File: config.mk
export PLATFORM = ihp-sg13g2
export DESIGN_NAME = uart_rx
export DESIGN_NICKNAME = d
export VERILOG_FILES = /design/src/rtl/serial_pkg.sv /design/src/rtl/sync_2ff.sv /design/src/rtl/uart_rx.sv
export SDC_FILE = /design/constraint.sdc
export NUM_CORES = 1
export LEC_CHECK = 0
export BUFFER_PORTS_ARGS = -buffer_cell sg13g2_buf_2
export CAP_MARGIN = 40
export CORE_UTILIZATION = 50
export CTS_BUF_LIST = sg13g2_buf_16
export CTS_CLUSTER_SIZE = 5
export DETAILED_ROUTE_END_ITERATION = 8
export PLACE_DENSITY = 0.71
export SLEW_MARGIN = 10
export SYNTH_ARGS = -nofsm -noshare
export SYNTH_HDL_FRONTEND = slang
export SYNTH_SLANG_ARGS = --single-unit
File: constraint.sdc
create_clock -name clk -period 1.2 [get_ports clk]
set_input_delay 0.06 -clock clk [delete_from_list [all_inputs] [get_ports clk]]
set_output_delay 0.06 -clock clk [all_outputs]
set_load 0.05 [all_outputs]
File: src/rtl/serial_pkg.sv
`default_nettype none
// ============================================================================
//  Module      : serial_pkg
//  Description : Shared definitions for the serial link (UART transmitter and
//                receiver): data width, receiver state encoding and the
//                half-bit timing helper.
//  Contents    : UART_DATA_BITS   - bits per UART character
//                uart_rx_state_t  - receiver FSM state encoding
//                uart_half_bit()  - half a bit period in clock cycles
//  Revision    : 1.0 - initial release
// ============================================================================
package serial_pkg;

    localparam int UART_DATA_BITS = 8;

    typedef enum logic [2:0] {
        UART_RX_IDLE      = 3'd0,
        UART_RX_START     = 3'd1,
        UART_RX_DATA      = 3'd2,
        UART_RX_STOP      = 3'd3,
        UART_RX_WAIT_HIGH = 3'd4
    } uart_rx_state_t;

    // Integer division: an odd bit period rounds the midpoint down.
    function automatic int uart_half_bit(input int cpb);
        return cpb / 2;
    endfunction

endpackage
`default_nettype wire

File: src/rtl/sync_2ff.sv
`default_nettype none
// ============================================================================
//  Module      : sync_2ff
//  Description : Two-flop synchroniser for asynchronous inputs. The reset
//                value is a parameter so idle-high lines (UART rx) do not
//                produce a spurious edge when reset is released.
//  Ports       : clk  - destination clock
//                rst  - synchronous reset, active low
//                d    - asynchronous input
//                q    - synchronised output (two clocks of latency)
//  Revision    : 1.0 - initial release
// ============================================================================
module sync_2ff #(
    parameter int               WIDTH       = 1,
    parameter logic [WIDTH-1:0] RESET_VALUE = '1
) (
    input  logic             clk,
    input  logic             rst,
    input  logic [WIDTH-1:0] d,
    output logic [WIDTH-1:0] q
);

    logic [WIDTH-1:0] r_meta;
    logic [WIDTH-1:0] r_sync;

    always_ff @(posedge clk) begin
        if (!rst) begin
            r_meta <= RESET_VALUE;
            r_sync <= RESET_VALUE;
        end else begin
            r_meta <= d;
            r_sync <= r_meta;
        end
    end

    assign q = r_sync;

endmodule
`default_nettype wire

File: src/rtl/uart_rx.sv
`default_nettype none
// ============================================================================
//  Module      : uart_rx
//  Description : 8N1 UART receiver. Synchronises rx, validates the start bit
//                at its midpoint, samples each data bit at its midpoint (LSB
//                first) and presents the byte on a valid/ready handshake.
//                Flags framing errors (stop bit low) and overruns.
//  Parameters  : CLOCKS_PER_BIT - clock cycles per UART bit, must be >= 4
//  Ports       : clk       - system clock
//                rst       - synchronous reset, active low
//                rx        - asynchronous serial line, idles high
//                data      - received byte, stable while valid is high
//                valid     - data holds an unconsumed byte
//                ready     - consumer accepts data when valid && ready
//                busy      - receiver FSM is not idle
//                frame_err - one-cycle pulse, stop bit sampled low
//                overrun   - a completed byte was dropped (sticky until accept)
//  Revision    : 1.0 - initial release
// ============================================================================
module uart_rx #(
    parameter int CLOCKS_PER_BIT = 10
) (
    input  logic       clk,
    input  logic       rst,
    input  logic       rx,
    output logic [7:0] data,
    output logic       valid,
    input  logic       ready,
    output logic       busy,
    output logic       frame_err,
    output logic       overrun
);

    import serial_pkg::*;

    localparam int c_HALF   = uart_half_bit(CLOCKS_PER_BIT);
    localparam int c_CNT_W  = $clog2(CLOCKS_PER_BIT);
    localparam int c_IDX_W  = $clog2(UART_DATA_BITS);

    localparam logic [c_CNT_W-1:0] c_CNT_LAST = c_CNT_W'(CLOCKS_PER_BIT - 1);
    localparam logic [c_CNT_W-1:0] c_CNT_MID  = c_CNT_W'(c_HALF - 1);
    localparam logic [c_IDX_W-1:0] c_IDX_LAST = c_IDX_W'(UART_DATA_BITS - 1);

    localparam logic [2:0] c_IDLE      = 3'(UART_RX_IDLE);
    localparam logic [2:0] c_START     = 3'(UART_RX_START);
    localparam logic [2:0] c_DATA      = 3'(UART_RX_DATA);
    localparam logic [2:0] c_STOP      = 3'(UART_RX_STOP);
    localparam logic [2:0] c_WAIT_HIGH = 3'(UART_RX_WAIT_HIGH);

    // ------------------------------------------------------------------
    // Input synchroniser (idle-high line, so reset value is 1)
    // ------------------------------------------------------------------
    logic w_rx_s;

    sync_2ff #(
        .WIDTH       (1),
        .RESET_VALUE (1'b1)
    ) u_rx_sync (
        .clk (clk),
        .rst (rst),
        .d   (rx),
        .q   (w_rx_s)
    );

    // ------------------------------------------------------------------
    // Receive FSM, bit-period counter, bit index and shift register
    // ------------------------------------------------------------------
    logic [2:0]                r_state;
    logic [2:0]                w_state_nxt;
    logic [c_CNT_W-1:0]        r_cnt;
    logic [c_CNT_W-1:0]        w_cnt_nxt;
    logic [c_IDX_W-1:0]        r_idx;
    logic [c_IDX_W-1:0]        w_idx_nxt;
    logic [UART_DATA_BITS-1:0] r_shift;
    logic [UART_DATA_BITS-1:0] w_shift_nxt;
    logic                      w_cnt_last;
    logic                      w_done;
    logic                      w_bad;

    assign w_cnt_last = (r_cnt == c_CNT_LAST);

    always_comb begin
        w_state_nxt = r_state;
        w_cnt_nxt   = w_cnt_last ? '0 : r_cnt + 1'b1;
        w_idx_nxt   = r_idx;
        w_shift_nxt = r_shift;
        w_done      = 1'b0;
        w_bad       = 1'b0;

        case (r_state)
            c_IDLE: begin
                // Counter held at zero so START begins a fresh half-bit count.
                w_cnt_nxt = '0;
                if (!w_rx_s) begin
                    w_state_nxt = c_START;
                end
            end

            c_START: begin
                if (r_cnt == c_CNT_MID) begin
                    if (w_rx_s) begin
                        w_state_nxt = c_IDLE;
                    end else begin
                        // From here every sample lands on a bit midpoint.
                        w_state_nxt = c_DATA;
                        w_cnt_nxt   = '0;
                        w_idx_nxt   = '0;
                    end
                end
            end

            c_DATA: begin
                if (w_cnt_last) begin
                    w_shift_nxt = {w_rx_s, r_shift[UART_DATA_BITS-1:1]};
                    w_idx_nxt   = r_idx + 1'b1;
                    if (r_idx == c_IDX_LAST) begin
                        w_state_nxt = c_STOP;
                        w_cnt_nxt   = '0;
                    end
                end
            end

            c_STOP: begin
                // Leaving at mid-stop-bit rearms the receiver half a bit
                // early so back-to-back frames lose no cycles.
                if (w_cnt_last) begin
                    if (w_rx_s) begin
                        w_done      = 1'b1;
                        w_state_nxt = c_IDLE;
                    end else begin
                        w_bad       = 1'b1;
                        w_state_nxt = c_WAIT_HIGH;
                    end
                end
            end

            c_WAIT_HIGH: begin
                // A held-low line (break) must not be taken as a new start.
                if (w_rx_s) begin
                    w_state_nxt = c_IDLE;
                end
            end

            default: begin
                w_state_nxt = c_IDLE;
            end
        endcase
    end

    // Stop-sample events are registered once more so every output is a
    // flop fed only from other flops.
    logic r_done;
    logic r_bad;

    always_ff @(posedge clk) begin
        if (!rst) begin
            r_state <= c_IDLE;
            r_cnt   <= '0;
            r_idx   <= '0;
            r_shift <= '0;
            r_done  <= 1'b0;
            r_bad   <= 1'b0;
        end else begin
            r_state <= w_state_nxt;
            r_cnt   <= w_cnt_nxt;
            r_idx   <= w_idx_nxt;
            r_shift <= w_shift_nxt;
            r_done  <= w_done;
            r_bad   <= w_bad;
        end
    end

    // ------------------------------------------------------------------
    // Output register and valid/ready handshake
    // ------------------------------------------------------------------
    logic [UART_DATA_BITS-1:0] r_data;
    logic                      r_valid;
    logic                      r_busy;
    logic                      r_frame_err;
    logic                      r_overrun;

    always_ff @(posedge clk) begin
        if (!rst) begin
            r_data      <= '0;
            r_valid     <= 1'b0;
            r_busy      <= 1'b0;
            r_frame_err <= 1'b0;
            r_overrun   <= 1'b0;
        end else begin
            // Derived from the next state so busy rises together with START.
            r_busy      <= (w_state_nxt != c_IDLE);
            r_frame_err <= r_bad;

            if (r_done && (!r_valid || ready)) begin
                // Slot free, or being freed by an accept this very cycle.
                r_data    <= r_shift;
                r_valid   <= 1'b1;
                r_overrun <= 1'b0;
            end else if (r_done) begin
                // Slot still occupied: keep the old byte, drop the new one.
                r_overrun <= 1'b1;
            end else if (r_valid && ready) begin
                r_valid   <= 1'b0;
                r_overrun <= 1'b0;
            end
        end
    end

    assign data      = r_data;
    assign valid     = r_valid;
    assign busy      = r_busy;
    assign frame_err = r_frame_err;
    assign overrun   = r_overrun;

endmodule
`default_nettype wire

==> results of run 1 <==
==> synth_stat cells (all sizes together) <==
cell | instances | share of area
tiehi | 1 | 0.0025
and4 | 1 | 0.0051
o21ai | 4 | 0.013
nand2 | 26 | 0.067
a221oi | 3 | 0.015
inv | 7 | 0.013
nor4 | 2 | 0.011
nor3 | 4 | 0.013
nand2b | 10 | 0.032
buf | 6 | 0.016
or2 | 2 | 0.0070
a22oi | 1 | 0.0038
a21o | 1 | 0.0045
mux2 | 8 | 0.051
nand4 | 5 | 0.019
a21oi | 12 | 0.038
dfrbpq | 34 | 0.58
xnor2 | 1 | 0.0051
or4 | 1 | 0.0051
nor2 | 9 | 0.023
xor2 | 1 | 0.0051
nand3 | 4 | 0.013
nor2b | 6 | 0.019
and2 | 11 | 0.035
==> worst reg2reg max path: stages (launching register included) <==
cell and delay (ns):
dfrbpq_1 0.20, nor2b_1 0.14, nand2b_1 0.09, buf_1 0.22, mux2_1 0.23, and2_1 0.09
==> flip-flops by register name, summed over array words and instances (netlist names), 3 cells and up <==
| name | count |
|---|---|
| r_state | 3 |
| data | 8 |
| r_cnt | 4 |
| r_shift | 8 |
| r_idx | 3 |
==> placed cells by master, fill, tap and decap left out <==
master / instances
nor2_1: 9
nand4_1: 5
or2_2: 1
a21o_1: 1
mux2_1: 8
xor2_1: 1
nand3_1: 4
tiehi: 34
nand2_1: 25
nor2b_1: 6
or2_1: 1
nor4_1: 1
buf_16: 9
xnor2_1: 1
or4_1: 1
buf_1: 8
and4_1: 1
nor3_1: 4
inv_1: 13
o21ai_1: 4
nor4_2: 1
nand2_2: 1
and2_1: 11
buf_2: 17
a21oi_1: 12
a22oi_1: 1
dfrbpq_1: 34
nand2b_1: 10
a221oi_1: 3
==> worst max path at each step <==
stage / cells past startpoint / startpoint / end / slack (ns)
after CTS: 5 / r_cnt[0]$_SDFF_PN0_ / r_shift[0]$_SDFFE_PN0P_ / 0.09
after global placement: 5 / r_cnt[0]$_SDFF_PN0_ / r_shift[3]$_SDFFE_PN0P_ / 0.14
after global routing: 5 / valid$_SDFFE_PN0P_ / data[5]$_SDFFE_PN0P_ / 0.03
after floorplan: 5 / valid$_SDFFE_PN0P_ / data[0]$_SDFFE_PN0P_ / 0.09
after detailed placement: 5 / r_cnt[0]$_SDFF_PN0_ / r_shift[2]$_SDFFE_PN0P_ / 0.1
final: 5 / valid$_SDFFE_PN0P_ / data[5]$_SDFFE_PN0P_ / 0.11
==> cell type report <==
cell class | count | area [um2]
clock buffers | 9 | 408.2
clock inverters | 6 | 32.66
fillers | 254 | 1677
inverters | 7 | 38.10
multi-input cells | 112 | 1098
flip-flops and latches | 34 | 1666
tie cells | 34 | 246.8
repair buffers | 25 | 212.3
==> metrics by stage <==
step	instance area, um2	hold slack (ns)	worst slack [ns]
floorplan	3094	0.1466	0.08901
global placement	3251	0.2202	0.1434
detailed placement	3251	0.2236	0.09619
CTS	3692	0.05850	0.09418
global route	3701	0.06652	0.03438
finish	3701	0.06347	0.1096
==> layer usage <==
metal   vias to the layer above  routed length [um]  track usage  part of all wire
Metal3                       19                1798      0.08014              0.41
Metal1                      665                   -            -                 -
Metal5                        -                   0            0                 0
Metal4                        0                  84    0.0007883             0.019
Metal2                      495                2525       0.1521              0.57
==> power by group through the flow <==
stage          combinational (mW)  clock (mW)  sequential, mW
2_1_floorplan              0.0312           0            1.56
3_3_place_gp               0.0419           0            1.56
3_5_place_dp               0.0432           0            1.56
4_1_cts                    0.0433        1.51            1.55
5_1_grt                    0.0524        1.57            1.55
6_report                   0.0452        1.49            1.55
==> cell families after synthesis <==
logic type,after synthesis,synth area share
multiplexers,8,0.05086
XOR/XNOR,2,0.01017
buffers and inverters,13,0.02924
AND/OR/NAND/NOR,81,0.2492
AO/OA/AOI/OAI,21,0.07437
flip-flops,34,0.5836
other,1,0.002543
==> timing repair <==
| item | in CTS | in global routing |
|---|---|---|
| hold endpoints to repair | 0 | 0 |
| endpoints found under the setup margin | 0 | 1 |
| setup buffers | 0 | 1 |
| resized for setup | 0 | 0 |
==> metrics, run 1 <==
slowest CP cell mux2_1; Clock Sinks 34; die width 110.6 um; worst-margin pin slew ~0.25 ns; Post-DRT Antenna Nets 0; outcome completed; Flop pwr share 0.501; syn_area_per_cell 17.84 um2; Via density between 5 and 6; ANT cells 0; Crit Reg-Reg Startpoint valid$_SDFFE_PN0P_; Initial DRC Count 69; Power, Total 3.085 mW; later-pin clock latency in the skew report 0.16 ns; Placer Congestion 0.4555; Hold EP u_rx_sync.r_meta$_SDFF_PN1_; Min Clock Period, post-route roughly 1.1 ns; Power Density 833.5 mW/mm2; TritonCTS clock tree done; WP buf/inv 1; Worst Hold Launch rx; via count around 1200; Post-Route WL 4.409 mm; Startpoint Class flip-flop; fin nets ~230; Slew Limit Fails 0; LEAKAGE 127.5 nW; period utilization 0.9087; hold_buf cts 0; total CTS buffers 9; Logic pwr share 0.015; DRC 0; CP max FO 8; Setup CP Type reg -> reg; worst hold path type in -> reg; Initial Utilization 0.5307; worst reg2reg path depth 5; Die Span Y 110.6 um; Psw between 400 and 500 uW; CTS root buf buf_16; area grow syn2layout 29.69%; Fin. Hold Viols 0; Congestion Overflow GR 0; Inst Count DP 211; largest net degree at the start of global routing 9; WP data arrival between 1 and 1.5 ns; vias in the first global route 1188; max frequency 917.1 MHz; hpwl dp 3.280 mm; Die Footprint 0.01222 mm2; port buffer count 15; clock share of power 0.484; Max-slew headroom 0.9001; setup slack, reg-to-reg 0.11 ns; crit path cell chain nor2b_1 -> nand2b_1 -> buf_1 -> mux2_1 -> and2_1; sequential-to-total area share from yosys stat 0.5836; Critical Path End Type flip-flop; Setup TNS 0 ns; CTS Buffer Depth 2; hold path cells 2; Clock Skew approximately 0.0021 ns; worst r2r dst data[5]$_SDFFE_PN0P_; #FFs+latches synth 34; critical path's top delay family simple AND/OR/NAND/NOR gates; CP required around 1.2 ns; htree depth 3; # setup viols final 0; Wirelength per Cell 19.42 um; Int Pwr 2.654 mW; tap cells 0; Core Area 0.005378 mm2; non-filler cells, final 227; maximum VDD drop 7.353 mV; RSZ-0062 raised after global routing no; Ports 16; CP peak stage delay 0.23 ns; fin util 0.6883; Ys Warns 1; GRT Util Overall 0.05589; Yosys cell types 28; Sw Ratio 0.1397; # Max-Cap Violations 0; max-fanout violation count 0; Cells after Synth 160; Row Count 19; first-pass GRT wire length 7.380 mm; initial antenna violation count 0; Clk pin slew, worst setup/hold paths 0.02 ns; Netlist Area Pre-Place 0.002854 mm2; drt first pass iters 4; share of cells above drive strength 1 0.1278
No activity file was read; power rests on OpenSTA's default activity.
==> run 2, diff against run 1 <==
--- a/config.mk
+++ b/config.mk
@@ -11,6 +11,7 @@
 export CTS_BUF_LIST = sg13g2_buf_16
 export CTS_CLUSTER_SIZE = 5
 export DETAILED_ROUTE_END_ITERATION = 8
+export MAX_ROUTING_LAYER = Metal4
 export PLACE_DENSITY = 0.71
 export SLEW_MARGIN = 10
 export SYNTH_ARGS = -nofsm -noshare
==> constraint.sdc (replaced) <==
create_clock -name clk -period 1.3 [get_ports clk]
set_input_delay 0.065 -clock clk [delete_from_list [all_inputs] [get_ports clk]]
set_output_delay 0.065 -clock clk [all_outputs]
set_load 0.05 [all_outputs]
==> run 2 against run 1 <==
  * Cell area fell by 0.64%
  * First-iteration DRC count rose by 67%
  * Cell count fell by 1.3%
  * Wire length rose by 0.14%
  * Critical path depth did not move
  * Total power fell by 7.8%
  * Combinational power fell by 6.9%
  * Critical endpoint is now r_shift[4]$_SDFFE_PN0P_
  * Non-clock buffer count fell by 3
  * Worst hold slack barely moved
  * Worst setup slack improved by 0.041 ns
==> metrics, run 2 (same netlist as run 1, synthesis figures left out) <==
outcome completed; Post-Route WL between 4 and 5 mm; period utilization 0.8839; Placer Congestion 0.5602; GRT Util Overall 0.07782; Initial Utilization 0.5307; CTS Buffer Depth 2; Min Clock Period, post-route 1.149 ns; max-fanout violation count 0; # Max-Cap Violations 0; port buffer count 15; Clk pin slew, worst setup/hold paths 0.02 ns; LEAKAGE 127.5 nW; Post-CTS Setup Repair Bufs 0; worst-margin pin slew 0.3327 ns; CP Launch Point r_state[2]$_SDFF_PN0_; later-pin clock latency in the skew report 0.16 ns; Clock Sinks 34; drt first pass iters 4; Max-slew headroom 0.8673; routed wl Metal3 1.792 mm; Via density between 5 and 6; Core Area 0.005378 mm2; CP required between 1 and 1.5 ns; worst r2r dst r_shift[4]$_SDFFE_PN0P_; Row Count 19; Clock Skew 0.005344 ns; vias in the first global route between 1000 and 1500; Ports 16; Critical Path End Type flip-flop; setup slack, reg-to-reg 0.15 ns; post-route design area 0.003678 mm2; Power, Total 2.846 mW; worst reg2reg path depth 5; via count 1204; hpwl dp 3.325 mm; Initial DRC Count 115; share of cells above drive strength 1 0.1250; Die Footprint 0.01222 mm2; initial antenna violation count 0; fin util 0.6839; Fin. Hold Viols 0; tap cells 0; Slew Limit Fails 0; max frequency 870.3 MHz; Worst Hold Launch ready; DRC 0; Startpoint Class flip-flop; area grow syn2layout 28.86%; worst hold path type in -> reg; ANT cells 0; Post-DRT Antenna Nets 0; worst setup path end r_shift[4]$_SDFFE_PN0P_; total CTS buffers 9; maximum VDD drop 12.34 mV; largest net degree at the start of global routing 9; WP data arrival approximately 1.2 ns; most frequent cells in the layout 34 x dfrbpq_1, 34 x tiehi, 25 x nand2_1; Setup TNS 0 ns; Wirelength per Cell just under 20 um; TritonCTS clock tree done; post-cts resize count 0; Congestion Overflow GR 0; hold_buf cts 0; CP max FO 6; first-pass GRT wire length around 7.4 mm; # setup viols final 0; htree depth 3; Fin Hold WS about 0.063 ns; RSZ-0062 raised after global routing no; CTS root buf buf_16; Power Density 773.7 mW/mm2; fin nets 224; wl on Metal2 2.446 mm; Crit Reg-Reg Startpoint r_state[2]$_SDFF_PN0_; Post-Place Cell Area 0.003237 mm2; Setup CP Type reg -> reg; die width 110.6 um; Die Span Y 110.6 um; WL Metal4 177 um
run 2: cell count changes in the layout (fill, tap and decap cells not counted):
cell	change
buf_2	-1
buf_1	-2
run 2: area by class of cell:
| class | instances | area (um2) |
|---|---|---|
| Sequential cell | 34 | 1666 |
| Multi-Input combinational cell | 112 | 1098 |
| Timing Repair Buffer | 22 | 188.7 |
| Fill cell | 262 | 1700 |
| Inverter | 7 | 38.10 |
| Clock buffer | 9 | 408.2 |
| Clock inverter | 6 | 32.66 |
| Tie cell | 34 | 246.8 |
run 2: worst min-delay path by stage:
stage,end,slack (ns),depth (start not counted)
2_1_floorplan,overrun$_SDFFE_PP0P_,0.15,1
3_3_place_gp,u_rx_sync.r_meta$_SDFF_PN1_,0.23,2
3_5_place_dp,overrun$_SDFFE_PP0P_,0.23,2
4_1_cts,overrun$_SDFFE_PP0P_,0.06,2
5_1_grt,overrun$_SDFFE_PP0P_,0.05,2
6_report,overrun$_SDFFE_PP0P_,0.06,2
run 2: layer usage:
| metal | share of wire | GRT usage |
|---|---|---|
| Metal3 | 0.41 | 0.08014 |
| Metal2 | 0.55 | 0.1510 |
| Metal5 | 0 | - |
| Metal4 | 0.040 | 0.001577 |
run 2: stage by stage:
| stage | std cells | setup slack [ns] |
|---|---|---|
| 2_1_floorplan | 193 | 0.1890 |
| 4_1_cts | 224 | 0.1367 |
| 5_1_grt | 224 | 0.04906 |
| 3_3_place_gp | 209 | 0.1783 |
| 3_5_place_dp | 209 | 0.1497 |
| 6_report | 224 | 0.1509 |
run 2: worst max-delay path, stage by stage, from the launching register on:
cell,delay [ns]
dfrbpq_1,0.20
nand2b_1,0.15
nor4_2,0.32
buf_1,0.20
nand2_1,0.07
a21oi_1,0.07
run 2: power by group:
part / internal (mW) / total (mW) / switching, mW
registers: 1.42 / 1.43 / 0.00428
logic: 0.0113 / 0.0421 / 0.0308
clock network: 1.02 / 1.38 / 0.361
total: 2.45 / 2.85 / 0.396
==> run 3, diff against run 2 <==
==> constraint.sdc (replaced) <==
create_clock -name clk -period 1.5 [get_ports clk]
set_input_delay 0.075 -clock clk [delete_from_list [all_inputs] [get_ports clk]]
set_output_delay 0.075 -clock clk [all_outputs]
set_load 0.05 [all_outputs]
==> run 3 against run 2 <==
  * Worst hold slack improved by 0.018 ns
  * Die area stayed put
  * Global-route usage grew 0.56 points
  * Utilization is 0.17 points lower
  * Combinational power down 12%
  * Clock power is 12% lower
  * First-iteration DRC count decreased by 21%
  * Register-to-register slack improved by 0.14 ns
  * Total power is 13% lower
  * Critical endpoint is now r_shift[1]$_SDFFE_PN0P_
  * Largest power group unchanged
==> metrics, run 3 (same netlist as run 1, synthesis figures left out) <==
outcome completed; later-pin clock latency in the skew report 0.16 ns; ANT cells 0; Ports 16; Power, Total approximately 2.5 mW; vias in the first global route between 1000 and 1500; max frequency 829.6 MHz; post-cts resize count 0; Power Density between 600 and 700 mW/mm2; Startpoint Class flip-flop; most frequent cells in the layout 34 x dfrbpq_1, 34 x tiehi, 25 x nand2_1; Die Footprint between 0.01 and 0.015 mm2; htree depth 3; first-pass GRT wire length 7.905 mm; Wirelength per Cell between 20 and 25 um; hold_buf cts 0; Die Span Y approximately 110 um; CTS Buffer Depth 2; Post-DRT Antenna Nets 0; Fin. Hold Viols 0; CP required about 1.5 ns; setup slack, reg-to-reg 0.29 ns; Worst Hold Launch rx; largest net degree at the start of global routing 9; port buffer count 15; max-fanout violation count 0; initial antenna violation count 0; Post-CTS Setup Repair Bufs 0; fin nets 223; via count about 1200; Critical Path End Type flip-flop; CP Launch Point r_state[1]$_SDFF_PN0_; share of cells above drive strength 1 0.1211; hpwl dp around 3.4 mm; Via density 5.359; worst hold path type in -> reg; maximum VDD drop about 6.1 mV; GRT Util Overall 0.08337; Slew Limit Fails 0; TritonCTS clock tree done; # Max-Cap Violations 0; period utilization 0.8036; Clock Skew 0.002488 ns; DRC 0; Setup CP Type reg -> reg; Initial DRC Count 91; # setup viols final 0; tap cells 0; area grow syn2layout 28.54%; Clock Sinks 34; LEAKAGE 130.5 nW; Min Clock Period, post-route between 1 and 1.5 ns; WP data arrival 1.24 ns; Row Count 19; Crit Reg-Reg Startpoint r_state[1]$_SDFF_PN0_; RSZ-0062 raised after global routing no; Placer Congestion 0.5606; worst-margin pin slew roughly 0.33 ns; Initial Utilization 0.5307; CTS root buf buf_16; drt first pass iters 4; Setup TNS 0 ns; CP max FO 7; Clk pin slew, worst setup/hold paths 0.02 ns; total CTS buffers 9; Post-Route WL about 4.6 mm; Max-slew headroom 0.8695; Congestion Overflow GR 0; Core Area 0.005378 mm2; die width 110.6 um
run 3: cell count changes in the layout (fill, tap and decap cells not counted), sizes merged:
cell	change
buf	-1
run 3: path summary, 6_finish.rpt:
| path | end | cells past startpoint |
|---|---|---|
| hold / removal | u_rx_sync.r_meta$_SDFF_PN1_ | 2 |
| hold reg to reg | frame_err$_SDFF_PN0_ | 1 |
| setup reg to reg | r_shift[1]$_SDFFE_PN0P_ | 5 |
| setup / recovery | r_shift[1]$_SDFFE_PN0P_ | 5 |
run 3: cell type report:
class / instances / area (um2)
Multi-Input combinational cell: 112 / 1098
Timing Repair Buffer: 21 / 179.6
Clock buffer: 9 / 408.2
Fill cell: 253 / 1709
Sequential cell: 34 / 1666
Inverter: 7 / 38.10
Tie cell: 34 / 246.8
Clock inverter: 6 / 32.66
run 3: power breakdown:
group          total [mW]  internal (mW)  switching, mW
Combinational      0.0370        0.00980         0.0272
Clock                1.21          0.882          0.324
Sequential           1.24           1.23        0.00360
run 3: stage by stage:
step	std cells	hold WS, ns	setup slack, ns	cell area [um2]	utilization
after global placement	208	0.2391	0.3802	3228	0.6002
after floorplan	193	0.1616	0.3890	3094	-
after detailed placement	208	0.2408	0.3185	3228	0.6002
after global routing	223	0.09332	0.1697	3669	0.6822
final	223	0.08111	0.2946	3669	0.6822
after CTS	223	0.07463	0.2855	3669	0.6822
run 3: worst max-delay path: stages (launching register included):
cell and delay, ns:
dfrbpq_1 0.22, nor2b_1 0.21, nand4_1 0.33, buf_1 0.19, nand2_1 0.07, a21oi_1 0.07
run 3: metal layers:
layer | part of all wire | GRT usage | wire [um]
Metal2 | 0.56 | 0.1592 | 2573
Metal3 | 0.43 | 0.08810 | 1971
Metal4 | 0.019 | 0.001182 | 88
Metal5 | 0 | - | 0
